<file path="src/rtl/multicycle_control_if.sv">
// Memory-side handshake of the multicycle controller: request, direction,
// address select and the acknowledge returned by memory.
interface multicycle_control_if;
  logic mem_req;
  logic mem_we;
  logic iord;
  logic mem_ready;

  modport master (
    output mem_req,
    output mem_we,
    output iord,
    input  mem_ready
  );

  modport slave (
    input  mem_req,
    input  mem_we,
    input  iord,
    output mem_ready
  );
endinterface

</file>
<file path="src/rtl/multicycle_control.sv">
// Multicycle control FSM: fetch/decode/execute/memory/writeback sequencing with
// sticky traps for illegal opcodes and memory-wait timeouts.
module multicycle_control #(
  parameter int ALUOP_W      = 3,
  parameter int MEM_WAIT_MAX = 15
) (
  input  logic                 clk,
  input  logic                 rst_n,
  input  logic                 start,
  input  logic [6:0]           opcode,
  multicycle_control_if.master mem,
  output logic                 ir_write,
  output logic                 pc_write,
  output logic                 reg_write,
  output logic                 alu_src,
  output logic                 mem_to_reg,
  output logic                 branch,
  output logic                 jump,
  output logic [ALUOP_W-1:0]   alu_op,
  output logic [2:0]           state,
  output logic                 retire,
  output logic                 illegal,
  output logic                 timeout
);

  localparam int CNT_W = $clog2(MEM_WAIT_MAX + 1);

  localparam logic [2:0] S_IDLE   = 3'd0;
  localparam logic [2:0] S_FETCH  = 3'd1;
  localparam logic [2:0] S_DECODE = 3'd2;
  localparam logic [2:0] S_EXEC   = 3'd3;
  localparam logic [2:0] S_MEM    = 3'd4;
  localparam logic [2:0] S_WB     = 3'd5;
  localparam logic [2:0] S_TRAP   = 3'd6;

  localparam logic [6:0] OP_LUI    = 7'b0110111;
  localparam logic [6:0] OP_AUIPC  = 7'b0010111;
  localparam logic [6:0] OP_JAL    = 7'b1101111;
  localparam logic [6:0] OP_BRANCH = 7'b1100011;
  localparam logic [6:0] OP_LOAD   = 7'b0000011;
  localparam logic [6:0] OP_STORE  = 7'b0100011;
  localparam logic [6:0] OP_OPIMM  = 7'b0010011;
  localparam logic [6:0] OP_OP     = 7'b0110011;

  localparam logic [CNT_W-1:0] WAIT_LIMIT = CNT_W'(MEM_WAIT_MAX);
  localparam logic [CNT_W-1:0] CNT_ZERO   = CNT_W'(0);
  localparam logic [CNT_W-1:0] CNT_ONE    = CNT_W'(1);

  function automatic logic is_legal(input logic [6:0] op);
    case (op)
      OP_LUI, OP_AUIPC, OP_JAL, OP_BRANCH,
      OP_LOAD, OP_STORE, OP_OPIMM, OP_OP: is_legal = 1'b1;
      default:                             is_legal = 1'b0;
    endcase
  endfunction

  function automatic logic [2:0] alu_code(input logic [6:0] op);
    case (op)
      OP_BRANCH: alu_code = 3'b001;
      OP_LOAD:   alu_code = 3'b010;
      OP_STORE:  alu_code = 3'b011;
      OP_OPIMM:  alu_code = 3'b100;
      OP_OP:     alu_code = 3'b101;
      OP_AUIPC:  alu_code = 3'b110;
      default:   alu_code = 3'b000;
    endcase
  endfunction

  logic [2:0]       state_r, state_nx_s;
  logic [6:0]       op_q_r, op_q_nx_s;
  logic [CNT_W-1:0] wait_cnt_r, wait_cnt_nx_s;
  logic             illegal_r, illegal_nx_s;
  logic             timeout_r, timeout_nx_s;
  logic             is_load_s, is_store_s, is_branch_s, is_jal_s;
  logic [2:0]       alu_code_s;

  assign is_load_s   = (op_q_r == OP_LOAD);
  assign is_store_s  = (op_q_r == OP_STORE);
  assign is_branch_s = (op_q_r == OP_BRANCH);
  assign is_jal_s    = (op_q_r == OP_JAL);
  assign alu_code_s  = alu_code(op_q_r);

  // Next-state logic; every entry into FETCH or MEM restarts the wait counter.
  always_comb begin
    state_nx_s    = state_r;
    op_q_nx_s     = op_q_r;
    wait_cnt_nx_s = wait_cnt_r;
    illegal_nx_s  = illegal_r;
    timeout_nx_s  = timeout_r;
    case (state_r)
      S_IDLE: begin
        if (start) begin
          state_nx_s    = S_FETCH;
          wait_cnt_nx_s = CNT_ZERO;
        end else begin
          state_nx_s = S_IDLE;
        end
      end
      S_FETCH, S_MEM: begin
        if (mem.mem_ready) begin
          if (state_r == S_FETCH) begin
            state_nx_s = S_DECODE;
          end else if (is_store_s) begin
            state_nx_s    = S_FETCH;
            wait_cnt_nx_s = CNT_ZERO;
          end else begin
            state_nx_s = S_WB;
          end
        end else if (wait_cnt_r == WAIT_LIMIT) begin
          state_nx_s   = S_TRAP;
          timeout_nx_s = 1'b1;
        end else begin
          wait_cnt_nx_s = wait_cnt_r + CNT_ONE;
        end
      end
      S_DECODE: begin
        op_q_nx_s = opcode;
        if (is_legal(opcode)) begin
          state_nx_s = S_EXEC;
        end else begin
          state_nx_s   = S_TRAP;
          illegal_nx_s = 1'b1;
        end
      end
      S_EXEC: begin
        if (is_load_s || is_store_s) begin
          state_nx_s    = S_MEM;
          wait_cnt_nx_s = CNT_ZERO;
        end else if (is_branch_s) begin
          state_nx_s    = S_FETCH;
          wait_cnt_nx_s = CNT_ZERO;
        end else begin
          state_nx_s = S_WB;
        end
      end
      S_WB: begin
        if (start) begin
          state_nx_s    = S_FETCH;
          wait_cnt_nx_s = CNT_ZERO;
        end else begin
          state_nx_s = S_IDLE;
        end
      end
      S_TRAP:  state_nx_s = S_TRAP;
      default: state_nx_s = S_TRAP;
    endcase
  end

  // State, latched opcode, wait counter and sticky trap causes.
  always_ff @(posedge clk or negedge rst_n) begin
    if (!rst_n) begin
      state_r    <= S_IDLE;
      op_q_r     <= 7'd0;
      wait_cnt_r <= CNT_ZERO;
      illegal_r  <= 1'b0;
      timeout_r  <= 1'b0;
    end else begin
      state_r    <= state_nx_s;
      op_q_r     <= op_q_nx_s;
      wait_cnt_r <= wait_cnt_nx_s;
      illegal_r  <= illegal_nx_s;
      timeout_r  <= timeout_nx_s;
    end
  end

  // Datapath controls depend only on state, op_q and mem_ready.
  always_comb begin
    mem.mem_req = 1'b0;
    mem.mem_we  = 1'b0;
    mem.iord    = 1'b0;
    ir_write    = 1'b0;
    pc_write    = 1'b0;
    reg_write   = 1'b0;
    alu_src     = 1'b0;
    mem_to_reg  = 1'b0;
    branch      = 1'b0;
    jump        = 1'b0;
    retire      = 1'b0;
    alu_op      = ALUOP_W'(3'b000);
    case (state_r)
      S_FETCH: begin
        mem.mem_req = 1'b1;
        ir_write    = mem.mem_ready;
      end
      S_EXEC: begin
        alu_src  = !(is_branch_s || (op_q_r == OP_OP));
        alu_op   = ALUOP_W'(alu_code_s);
        branch   = is_branch_s;
        pc_write = is_branch_s;
        retire   = is_branch_s;
        jump     = is_jal_s;
      end
      S_MEM: begin
        mem.mem_req = 1'b1;
        mem.iord    = 1'b1;
        mem.mem_we  = is_store_s;
        alu_op      = ALUOP_W'(alu_code_s);
        pc_write    = is_store_s && mem.mem_ready;
        retire      = is_store_s && mem.mem_ready;
      end
      S_WB: begin
        reg_write  = 1'b1;
        mem_to_reg = is_load_s;
        jump       = is_jal_s;
        pc_write   = 1'b1;
        retire     = 1'b1;
        alu_op     = ALUOP_W'(alu_code_s);
      end
      default: begin
        alu_op = ALUOP_W'(3'b000);
      end
    endcase
  end

  assign state   = state_r;
  assign illegal = illegal_r;
  assign timeout = timeout_r;

endmodule
</file>
<file path="src/flat_wrapper.sv">
// flat-port wrapper written by rule: the top's interface ports become plain ports
module multicycle_control_flat 
#(
  parameter int ALUOP_W      = 3,
  parameter int MEM_WAIT_MAX = 15
)
  (clk, rst_n, start, opcode, ir_write, pc_write, reg_write, alu_src, mem_to_reg, branch, jump, alu_op, state, retire, illegal, timeout, mem_mem_req, mem_mem_we, mem_iord, mem_mem_ready);
  multicycle_control_if mem_i ();
  input  logic clk;
  input  logic rst_n;
  input  logic start;
  input  logic [6:0] opcode;
  output logic ir_write;
  output logic pc_write;
  output logic reg_write;
  output logic alu_src;
  output logic mem_to_reg;
  output logic branch;
  output logic jump;
  output logic [ALUOP_W-1:0] alu_op;
  output logic [2:0] state;
  output logic retire;
  output logic illegal;
  output logic timeout;
  output wire logic [$bits(mem_i.mem_req)-1:0] mem_mem_req;
  output wire logic [$bits(mem_i.mem_we)-1:0] mem_mem_we;
  output wire logic [$bits(mem_i.iord)-1:0] mem_iord;
  input wire logic [$bits(mem_i.mem_ready)-1:0] mem_mem_ready;
  assign mem_mem_req = mem_i.mem_req;
  assign mem_mem_we = mem_i.mem_we;
  assign mem_iord = mem_i.iord;
  assign mem_i.mem_ready = mem_mem_ready;
  multicycle_control #(.ALUOP_W(ALUOP_W), .MEM_WAIT_MAX(MEM_WAIT_MAX)) u_core (.clk(clk), .rst_n(rst_n), .start(start), .opcode(opcode), .mem(mem_i), .ir_write(ir_write), .pc_write(pc_write), .reg_write(reg_write), .alu_src(alu_src), .mem_to_reg(mem_to_reg), .branch(branch), .jump(jump), .alu_op(alu_op), .state(state), .retire(retire), .illegal(illegal), .timeout(timeout));
endmodule
</file>
<file path="config.mk">
export PLATFORM = ihp-sg13g2
export DESIGN_NAME = multicycle_control_flat
export DESIGN_NICKNAME = d
export VERILOG_FILES = /design/src/rtl/multicycle_control_if.sv /design/src/rtl/multicycle_control.sv /design/src/flat_wrapper.sv
export SDC_FILE = /design/constraint.sdc
export NUM_CORES = 1
export LEC_CHECK = 0
export ABC_AREA = 0
export BUFFER_PORTS_ARGS = -buffer_cell sg13g2_buf_2
export CAP_MARGIN = 20
export CORE_AREA = 24 24 92 95
export DETAILED_ROUTE_END_ITERATION = 10
export DIE_AREA = 0 0 116 119
export PLACE_DENSITY_LB_ADDON = 0.12
export SLEW_MARGIN = 20
export SYNTH_ARGS = -nofsm -noshare
export SYNTH_HDL_FRONTEND = slang
export SYNTH_SLANG_ARGS = --single-unit
export TNS_END_PERCENT = 30
</file>
<file path="constraint.sdc">
create_clock -name clk -period 1.2 [get_ports clk]
set_input_delay 0.36 -clock clk [delete_from_list [all_inputs] [get_ports clk]]
set_output_delay 0.36 -clock clk [all_outputs]
set_load 0.02 [all_outputs]
</file>
# --- After elaboration in Yosys (flattened, before gate mapping) ---
# Cells that the tools add are included.
totals:
  ff_bits: 16
  inputBits: 11
  output_inout_bits: 19
  elab_cells: 80
classes:
  n_addsub: 1
  eq_ne: 27
  muxes: 31
  bitwise: 2
  n_reduce_logical: 14
ops:
  columns: ["operator", "count"]
  rows:
  - ["7-bit by 6-bit equality test with 1-bit output, second input constant", 5]
  - ["7-bit by 5-bit equality test with 1-bit output, second input constant", 4]
  - ["7-bit equality test, second input constant", 4]
  - ["4-bit 2-to-1 mux", 7]
  - ["3-bit 2-to-1 mux", 8]
  - ["3-bit one-hot mux with 6 select lines", 1]
  - ["7-bit by 2-bit equality test with 1-bit output, second input constant", 2]
  - ["1-bit 2-to-1 mux", 12]
  - ["3-bit one-hot mux with 4 select lines", 1]
  - ["4-bit one-hot mux with 3 select lines", 1]
  - ["8-bit OR reduction", 1]
  - ["3-bit by 2-bit equality test with 1-bit output, second input constant", 2]
  - ["3-bit equality test, second input constant", 2]
  - ["3-bit by 1-bit inequality test with 1-bit output, second input constant", 2]
  - ["3-bit inequality test, second input constant", 2]
  - ["6-bit AND reduction", 1]
  - ["2-bit OR reduction", 3]
  - ["4-bit by 1-bit adder with 4-bit output, second input constant", 1]
  - ["4-bit equality test, second input constant", 1]
  - ["3-bit by 1-bit equality test with 1-bit output, second input constant", 1]
  - ["3-bit zero test", 1]
  - ["3-bit by 2-bit inequality test with 1-bit output, second input constant", 1]
  - ["1-bit one-hot mux with 3 select lines", 1]
  - ["3-bit AND reduction", 1]
  - ["other kinds (8)", 10]

# --- Logic depth before layout (Yosys ltp) ---
# Gate-level depths: netlist (run 1).
depth:
  depth_word: 6
  ltp_mapped: 6
  depth_no_buf: 5

# --- Least setup slack after synthesis (run 1) ---
# OpenSTA, ideal clock, no wires.
synth_path:
  path_type: "register to output"
  startpoint: "reg u_core.state_r[0] (netlist: u_core.state[0])"
  endpoint: "out retire"
  arrival_time_ns: 1.061
  t_required_ns: 0.840
  slack_ns: -0.221
  stages_incl_launch_ff: 7
  n_path_buf: 3
  path_cell_list: "dfrbpq_1 > buf_8 > nand3b_1 > buf_4 > mux2_1 > o21ai_1 > buf_1"
synth_via:
  elab_chain_cells: 2
  word_cells_on_any_way: 4
  cone_classes: "eq/ne: 3; mux: 1"
synth_lines:
  columns: ["item", "line_no", "source"]
  rows:
  - ["from (decl)", "multicycle_control.sv:69", "logic [2:0] state_r, state_nx_s;"]
  - ["from (signal assigned)", "multicycle_control.sv:158", "state_r <= state_nx_s;"]
  - ["3-bit equality test / 3-bit by 2-bit equality test with 1-bit output (equally long branches)", null, null]
  - ["1-bit one-hot mux with 3 select lines *", null, null]
  - ["to (decl)", "flat_wrapper.sv:22", "output logic retire;"]
# Mark *: on every way between the ends. The rest lies on a longest branch, timed or not.

# --- Final worst setup path (run 1) ---
layout_path:
  startpoint: "reg u_core.op_q_r[4]"
  endpoint: "out mem_to_reg"
layout_via:
  elab_chain_cells: 2
layout_lines:
  columns: ["item", "line_no", "source"]
  rows:
  - ["from (decl)", "multicycle_control.sv:70", "logic [6:0] op_q_r, op_q_nx_s;"]
  - ["from (signal assigned)", "multicycle_control.sv:159", "op_q_r <= op_q_nx_s;"]
  - ["7-bit by 2-bit equality test with 1-bit output", "multicycle_control.sv:77", "assign is_load_s = (op_q_r == OP_LOAD);"]
  - ["1-bit 2-to-1 mux", "multicycle_control.sv:180", "case (state_r)"]
  - ["to (decl)", "flat_wrapper.sv:17", "output logic mem_to_reg;"]
# No other way between the ends.

==> impl_metrics.toml, run 1 <==
[yosys]
syn_area_um2 = 2000
synth_area_leader_cell = "dfrbpq_1"
synth_seq_cells = 16
synth_flop_cell = "dfrbpq_1"
synth_cells = 135
synth.avg_cell_area_um2 = 14.8
yosysMostFrequentCell = "dfrbpq_1"
yosys_warnings = 1
synthesis.nets = 146
synthDistinctLibCells = 32
synth_common_cells = "dfrbpq_1, o21ai_1, nand2_1"
synth_area_leaders = "dfrbpq_1, mux2_1, o21ai_1"
synth_top_area_share_pct = 39.2
ys_seq_area_share_pct = 39.2

[power_and_ir_drop]
p_seq_share_pct = 58.8
p_int_mw = 1.11
netSwitchingFraction_pct = 24.6
finalPower_mw = 1.48
p_sw_mw = 0.363
peakVddDrop_mv = 7.01
p_leak_nw = 138
combPwrFrac_pct = 25.4
p_per_area_nw_per_um2 = 566
p_clk_share_pct = 15.7

[timing]
drv_fanout = 0
rsz0062_at_grt = "true"
drv_slew = 0
hold_viol = 0
timing.final.ws_setup_ns = -0.143
finalCritPeriodShare_pct = 112
tightest_slew_ns = 0.183
fmax_ghz = 0.745
setup_viol = 12
fin_skew_ns = 0.00765
max_slew_margin_pct = 92.7
period_needed_ns = 1.34
finalSetupTns_ns = -1.17

[final_layout]
nFillCells = 269
area_growth_pct = 30.2
nets = 215
drive_gt1_share_pct = 30.7
antenna_cells = 0

[placed_design]
portBuffers = 29
place.gp.congestion = 0.516
dp_worst_setup_slack_ns = -0.132
hpwlAfterDp_mm = 3.45

[global_route]
grt_pass1_wl_mm = 6.93
grt_pass1_vias = 1129
antenna_found_initial = 0
globalRouteOverflowTotal = 0
grt_use_total_pct = 4.45
grt_max_degree = 9

[critical_path]
critPathLaunchType = "flip-flop"
slowest_delay_ns = 0.20
path_delay_family = "simple AND/OR/NAND/NOR gates"
critPathMaxFanout = 4
cp.required_ns = 0.84
slowest_stage = "dfrbpq_2"
path_cells = "or2_1 > buf_1 > nor4_2 > and3_1 > buf_2"
critPathKind = "flip-flop to primary output"
cp.arrival_ns = 0.98
reg2regPathDepth = 9
cp_num_buf_inv = 2
critPathCaptureType = "primary output"
worst-path-stages = 5

[floorplanning]
start_util_pct = 43.5
io_pins = 30
die_area_um2 = 13800
dieHeight_um = 119
num_rows = 18
coreArea_um2 = 4600
die_x_um = 116
taps = 0

[job]
drv_cap = 0

[routing]
wl_mm = 4.41
drt_pass1_iterations = 4
via_count = 1169
wl_per_cell_um = 21.5
dr.first_iter.drc_count = 78
avgViaCountPerCell = 5.70
antenna_left = 0
drc = 0

[outcome]
status = "complete, but fails checks"
violations = "setup timing"

[clock_network]
clockBufferDepth = 2
clkTransAtPathRegs_ns = 0.05
clock_sinks = 16
cts-root-buf = "buf_2"
cts_tree = "done"
cts_buffers = 5
insertion_delay_ns = 0.18
htreeDepth = 2

[min_path]
holdPathStages = 1
hold_class = "flip-flop to flip-flop"
## layer usage
metal   track usage [%]  up-vias  part of all wire (%)  wire length (um)
Metal2             11.4      526                    54              2390
Metal1                -      623                     -                 -
Metal4                0        0                   2.5               111
Metal3             6.99       20                    43              1910
Metal5                0        -                     0                 0
## placed cells by master, fill, tap and decap left out, types with 4 or more instances in the layout
cell type  count
a21oi_1        6
a21oi_2        4
a22oi_1        4
buf_1         33
buf_2         40
dfrbpq_1      11
dfrbpq_2       5
inv_1          9
mux2_1         7
nand2_1       12
nand2b_1       4
nand3_1        6
nor2_1         6
nor2b_1        4
nor3_1         4
o21ai_1       14
or2_1          6
## power by group through the flow
stage,clock network [mW],registers (mW),logic (mW)
finish,0.232,0.868,0.375
CTS,0.238,0.867,0.342
global placement,0,0.870,0.320
floorplan,0,0.898,0.171
detailed placement,0,0.873,0.321
global route,0.264,0.874,0.414
## registers in the layout, indices dropped and copies added, names as in the netlist
register and count:
u_core.illegal 1, u_core.state 3, u_core.timeout 1, u_core.wait_cnt_r 4, u_core.op_q_r 7
## repair_timing
item / 4_1_cts / 5_1_grt
gates resized for setup: 5 / 7
hold buffers: 0 / 0
pin swaps: 5 / 8
setup buffers: 6 / 6
setup endpoints to repair: 11 / 19
hold endpoints to repair: 0 / 0
## final cells by class
cell class	count	area, um2	area share, %
Clock buffer	8	67.1	2.58
Multi-Input combinational cell	105	1130	43.5
Timing Repair Buffer	67	564	21.7
Sequential cell	16	793	30.4
Inverter	9	49.0	1.88
## path summary, 6_finish.rpt
kind,startpoint,end,slack [ns]
hold reg to reg,u_core.timeout,u_core.timeout,0.29
setup reg to reg,u_core.state[0],u_core.wait_cnt_r[1],0
min in group asynchronous,rst_n,u_core.illegal,0.36
setup / recovery,u_core.op_q_r[4],mem_to_reg,-0.14
max in group asynchronous,rst_n,u_core.wait_cnt_r[3],0.58
hold / removal,u_core.timeout,u_core.timeout,0.29
## logic make-up after synthesis
| logic type | synth area share (%) |
|---|---|
| simple gates | 32.0 |
| compound gates | 15.5 |
| flops | 39.2 |
| buf+inv | 6.26 |
| mux | 6.35 |
| xor+xnor | 0.725 |
## stage by stage
stage	hold WS, ns	instance area (um2)	util, %	cells
after global placement	0.273	2380	51.8	185
after global routing	0.304	2610	56.6	205
after detailed placement	0.281	2380	51.8	185
after floorplan	0.273	2010	-	135
after CTS	0.295	2510	54.6	199
final	0.290	2610	56.6	205
(Power assumes the default switching activity.)
==> run 2, diff against run 1 <==
--- a/config.mk
+++ b/config.mk
@@ -11,9 +11,9 @@
 export CORE_AREA = 24 24 92 95
 export DETAILED_ROUTE_END_ITERATION = 10
 export DIE_AREA = 0 0 116 119
-export PLACE_DENSITY_LB_ADDON = 0.12
+export PLACE_DENSITY = 0.67
 export SLEW_MARGIN = 20
 export SYNTH_ARGS = -nofsm -noshare
 export SYNTH_HDL_FRONTEND = slang
 export SYNTH_SLANG_ARGS = --single-unit
-export TNS_END_PERCENT = 30
+export TNS_END_PERCENT = 1
==> run 2 against run 1 <==
Net effect: the flow still finishes with violations (setup timing); register-to-register slack better by 0.06 ns; first-iteration DRC count down 10%; hold slack better by 0.00059 ns; final area down 1.6%; combinational power down 2%; die area unchanged; clock skew about the same; non-clock buffer count down 3; sequential power about the same; utilization down 0.91 points; largest power group unchanged; highest routed layer unchanged.
==> impl_metrics.toml, run 2 (synthesis results as in run 1) <==
[clock_network]
cts_buffers = 5
clkTransAtPathRegs_ns = 0.06
cts_hold_buffers = 0
insertion_delay_ns = 0.18
cts-root-buf = "buf_2"
clockBufferDepth = 2
clock_sinks = 16
htreeDepth = 2
cts_tree = "done"

[routing]
via_count = 1158
antenna_left = 0
drc = 0
wl_mm = 4.55
drt_pass1_iterations = 4
dr.first_iter.drc_count = 70
wl_per_cell_um = 22.5
avgViaCountPerCell = 5.73

[timing]
fin_skew_ns = 0.00738
setup_viol = 11
finalCritPeriodShare_pct = 111
rsz0062_at_grt = "true"
max_slew_margin_pct = 90.9
drv_fanout = 0
hold_viol = 0
period_needed_ns = 1.34
timing.final.ws_setup_ns = -0.137
fmax_ghz = 0.748
drv_slew = 0
tightest_slew_ns = 0.229

[critical_path]
slowest_delay_ns = 0.13
cp.arrival_ns = 0.98
critPathMaxFanout = 2
path_delay_family = "simple AND/OR/NAND/NOR gates"
critPathCaptureType = "primary output"
reg2regPathDepth = 6
path_cells = "buf_2 > nand2b_1 > or2_1 > mux2_1 > o21ai_1 > buf_2"
path_common_cell = "buf_2"
cp.required_ns = 0.84
cp_num_buf_inv = 2
slowest_stage = "buf_2"
critPathLaunchType = "input port"
critPathKind = "input port to primary output"
r2r-end = "u_core.op_q_r[1]"
reg2reg_from = "u_core.state[0]"
reg2reg_slack_ns = 0.06

[global_route]
grt_use_total_pct = 4.66
grt_pass1_wl_mm = 7.40
grt_pass1_vias = 1196
globalRouteOverflowTotal = 0
antenna_found_initial = 0
grt_max_degree = 9

[floorplanning]
num_rows = 18
start_util_pct = 43.5
taps = 0
coreArea_um2 = 4600
io_pins = 30
die_x_um = 116
dieHeight_um = 119
die_area_um2 = 13800

[min_path]
hold_start = "u_core.timeout"
holdPathStages = 1
min_to = "u_core.timeout"
hold_class = "flip-flop to flip-flop"

[job]
drv_cap = 0

[final_layout]
largest_reg_flops = 7
largest-register = "u_core.op_q_r"
final_cell_mix = "buf_2, buf_1, o21ai_1, nand2_1, dfrbpq_1"
fin_area_um2 = 2560
nets = 212
area_growth_pct = 28.1
drive_gt1_share_pct = 27.2
antenna_cells = 0

[outcome]
violations = "setup timing"
status = "complete, but fails checks"

[placed_design]
portBuffers = 29
place.gp.congestion = 0.520
place_area_um2 = 2360
dp_worst_setup_slack_ns = -0.124
hpwlAfterDp_mm = 3.65

[power_and_ir_drop]
peakVddDrop_mv = 6.83
p_per_area_nw_per_um2 = 570
finalPower_mw = 1.46
p_leak_nw = 141
## run 2: stage by stage
stage	util (%)	TNS, ns	hold slack [ns]	cells
2_1_floorplan	-	-0.274	0.273	135
3_3_place_gp	51.3	-0.225	0.273	182
3_5_place_dp	51.3	-0.267	0.277	182
4_1_cts	55.4	-1.05	0.294	202
5_1_grt	55.7	-2.22	0.309	202
6_report	55.7	-1.08	0.291	202
## run 2: worst reg2reg max path, stage delays in order (launching register included)
cell and delay (ns):
dfrbpq_2 0.20, buf_1 0.08, buf_1 0.14, nand2b_2 0.18, nor2_2 0.09, buf_2 0.15, mux2_1 0.18
## run 2: what timing repair did
action | 4_1_cts | 5_1_grt
pin swaps | 8 | 5
endpoints found under the hold margin | 0 | 0
setup buffers | 12 | 0
gates resized for setup | 7 | 3
setup endpoints to repair | 10 | 24
## run 2: area by class of cell
cell class	instances	area [um2]
repair buffers	64	543
flip-flops and latches	16	791
clock buffers	8	67.1
inverters	9	49.0
multi-input cells	105	1110
fillers	270	2040
## run 2: metal layers
layer	wire [um]	vias up	track usage [%]
Metal5	0	-	0
Metal4	78	0	0
Metal3	1790	18	6.51
Metal2	2690	525	13.0
Metal1	-	615	-
## run 2: power breakdown
| part | internal, mW | switching, mW |
|---|---|---|
| clock network | 0.110 | 0.118 |
| registers | 0.830 | 0.0364 |
| logic | 0.165 | 0.201 |
## run 2: how the worst max path moves through the flow
stage                     from         to  slack, ns  cells after the start
6_report         mem_mem_ready     retire      -0.14                      6
5_1_grt        u_core.state[1]     retire      -0.22                      5
4_1_cts        u_core.state[2]  alu_op[2]      -0.13                      4
3_5_place_dp     mem_mem_ready     retire      -0.12                      6
3_3_place_gp     mem_mem_ready   pc_write      -0.11                      6
2_1_floorplan    mem_mem_ready     retire      -0.20                      5
==> run 3, diff against run 2 <==
==> constraint.sdc (replaced) <==
create_clock -name clk -period 1.3 [get_ports clk]
set_input_delay 0.39 -clock clk [delete_from_list [all_inputs] [get_ports clk]]
set_output_delay 0.39 -clock clk [all_outputs]
set_load 0.02 [all_outputs]
==> run 3 against run 2 <==
Net effect: the run still ends with setup timing unresolved; sequential share of layout area rose by 0.55 points; combinational power fell by 20%; worst setup slack improved by 0.051 ns; first-iteration DRC count fell by 5.7%; sequential power fell by 4.4%; utilization fell by 0.59 points; flip-flop and latch count did not move; power fell by 11%; clock skew fell by 0.0030 ns; wire length rose by 2.0%; critical path type is now flip-flop to primary output; highest routed layer unchanged.
==> impl_metrics.toml, run 3 (synthesis results as in run 1) <==
[outcome]
status = "complete, but fails checks"
violations = "setup timing"

[routing]
antenna_left = 0
drt_pass1_iterations = 4
top_layer_used = "Metal4"
avgViaCountPerCell = 5.91
drc = 0
drt-metal2-wl_mm = 2.74
dr.first_iter.drc_count = 66
wl_per_cell_um = 23.9
dr_wl_metal4_um = 115
via_count = 1146
wl_mm = 4.64
metal3WireLength_mm = 1.78

[timing]
rsz0062_at_grt = "true"
timing.hold.ws_ns = 0.288
period_needed_ns = 1.39
max_slew_margin_pct = 91.4
timing.final.ws_setup_ns = -0.0859
hold_viol = 0
fin_skew_ns = 0.00443
drv_slew = 0
fmax_ghz = 0.722
setup_viol = 10
drv_fanout = 0
finalCritPeriodShare_pct = 107
tightest_slew_ns = 0.215

[final_layout]
drive_gt1_share_pct = 29.9
final_cell_mix = "buf_2, buf_1, o21ai_1, nand2_1"
largest_reg_flops = 7
final_cells = 194
antenna_cells = 0
largest-register = "u_core.op_q_r"
final_common_cell = "buf_2"
area_growth_pct = 26.7
fin_area_um2 = 2540
nets = 207

[critical_path]
reg2reg_slack_ns = 0.08
worstSetupEndpoint = "retire"
path_cells = "nand3b_1 > mux2_1 > o21ai_1 > buf_2"
cp-startpoint = "u_core.state[2]"
critPathMaxFanout = 4
cp.required_ns = 0.91
critPathLaunchType = "flip-flop"
cp.arrival_ns = 1.00
reg2regPathDepth = 8
critPathKind = "flip-flop to primary output"
slowest_stage = "dfrbpq_2"
slowest_delay_ns = 0.20
critPathCaptureType = "primary output"
reg2reg_from = "u_core.state[0]"
r2r-end = "u_core.wait_cnt_r[3]"

[floorplanning]
taps = 0
coreArea_um2 = 4600
start_util_pct = 43.5
die_area_um2 = 13800
io_pins = 30
dieHeight_um = 119
num_rows = 18
die_x_um = 116

[power_and_ir_drop]
p_seq_share_pct = 63.6
p_int_mw = 0.980
combPwrFrac_pct = 22.3
p_per_area_nw_per_um2 = 514
p_sw_mw = 0.323
peakVddDrop_mv = 4.23
finalPower_mw = 1.30
p_leak_nw = 143
netSwitchingFraction_pct = 24.8
p_clk_share_pct = 14.1

[placed_design]
hpwlAfterDp_mm = 3.63
place_area_um2 = 2330
placed_cells = 178
place.gp.congestion = 0.561
portBuffers = 29

[clock_network]
cts_tree = "done"
clock_sinks = 16
cts_buffers = 5
htreeDepth = 2
insertion_delay_ns = 0.18
clockBufferDepth = 2
clkTransAtPathRegs_ns = 0.05
cts-root-buf = "buf_2"

[global_route]
antenna_found_initial = 0
grt_max_degree = 9
grt_use_total_pct = 4.66
grt_pass1_vias = 1121
globalRouteOverflowTotal = 0
grt_pass1_wl_mm = 7.14

[job]
drv_cap = 0

[min_path]
hold_class = "flip-flop to flip-flop"
[run 3: cell types whose count changed in the layout (fill, tap and decap cells not counted), sizes merged]
cell and delta:
buf -8
[run 3: per-layer routing]
| layer | GRT usage [%] | vias to the layer above |
|---|---|---|
| Metal5 | 0 | - |
| Metal4 | 0.0690 | 0 |
| Metal3 | 6.46 | 33 |
| Metal2 | 13.0 | 509 |
| Metal1 | - | 604 |
[run 3: worst min-delay path by stage]
stage	start	to	slack, ns	cells after the start
2_1_floorplan	u_core.wait_cnt_r[2]	u_core.wait_cnt_r[2]	0.27	2
3_3_place_gp	u_core.timeout	u_core.timeout	0.27	1
3_5_place_dp	u_core.timeout	u_core.timeout	0.28	1
4_1_cts	u_core.timeout	u_core.timeout	0.29	1
5_1_grt	u_core.timeout	u_core.timeout	0.31	1
6_report	u_core.timeout	u_core.timeout	0.29	1
[run 3: critical path: cells and delay by family, from the launching register on]
kind                   cells  cell delay [ns]
buffers and inverters      1             0.13
muxes                      1             0.17
AOI/OAI and AO/OA          1             0.12
DFF                        1             0.20
and+or+nand+nor            1             0.20
[run 3: area by class of cell]
type	instances	area [um2]
clock buffers	5	45.4
fillers	271	2070
inverters	9	49.0
multi-input cells	105	1120
flip-flops and latches	16	797
repair buffers	59	526
[run 3: per-stage QoR]
stage                     utilization (%)  TNS [ns]  worst slack [ns]
after global placement               50.5    -0.130           -0.0652
after global routing                 55.1     -1.48            -0.175
after detailed placement             50.5    -0.151           -0.0761
after floorplan                         -    -0.159            -0.159
after CTS                            54.0    -0.532           -0.0838
final                                55.1    -0.579           -0.0859
[run 3: timing repair]
item	CTS	global route
setup buffers	8	3
pin swaps	3	4
endpoints found under the setup margin	10	23
hold buffers	0	0
gates resized for setup	8	9
hold endpoints to repair	0	0
[run 3: power by group through the flow]
stage	Clock (mW)	Combinational, mW	Sequential, mW
final	0.184	0.291	0.828
after global routing	0.215	0.323	0.836
after CTS	0.194	0.276	0.819
after detailed placement	0	0.264	0.823
after global placement	0	0.256	0.821
after floorplan	0	0.158	0.829
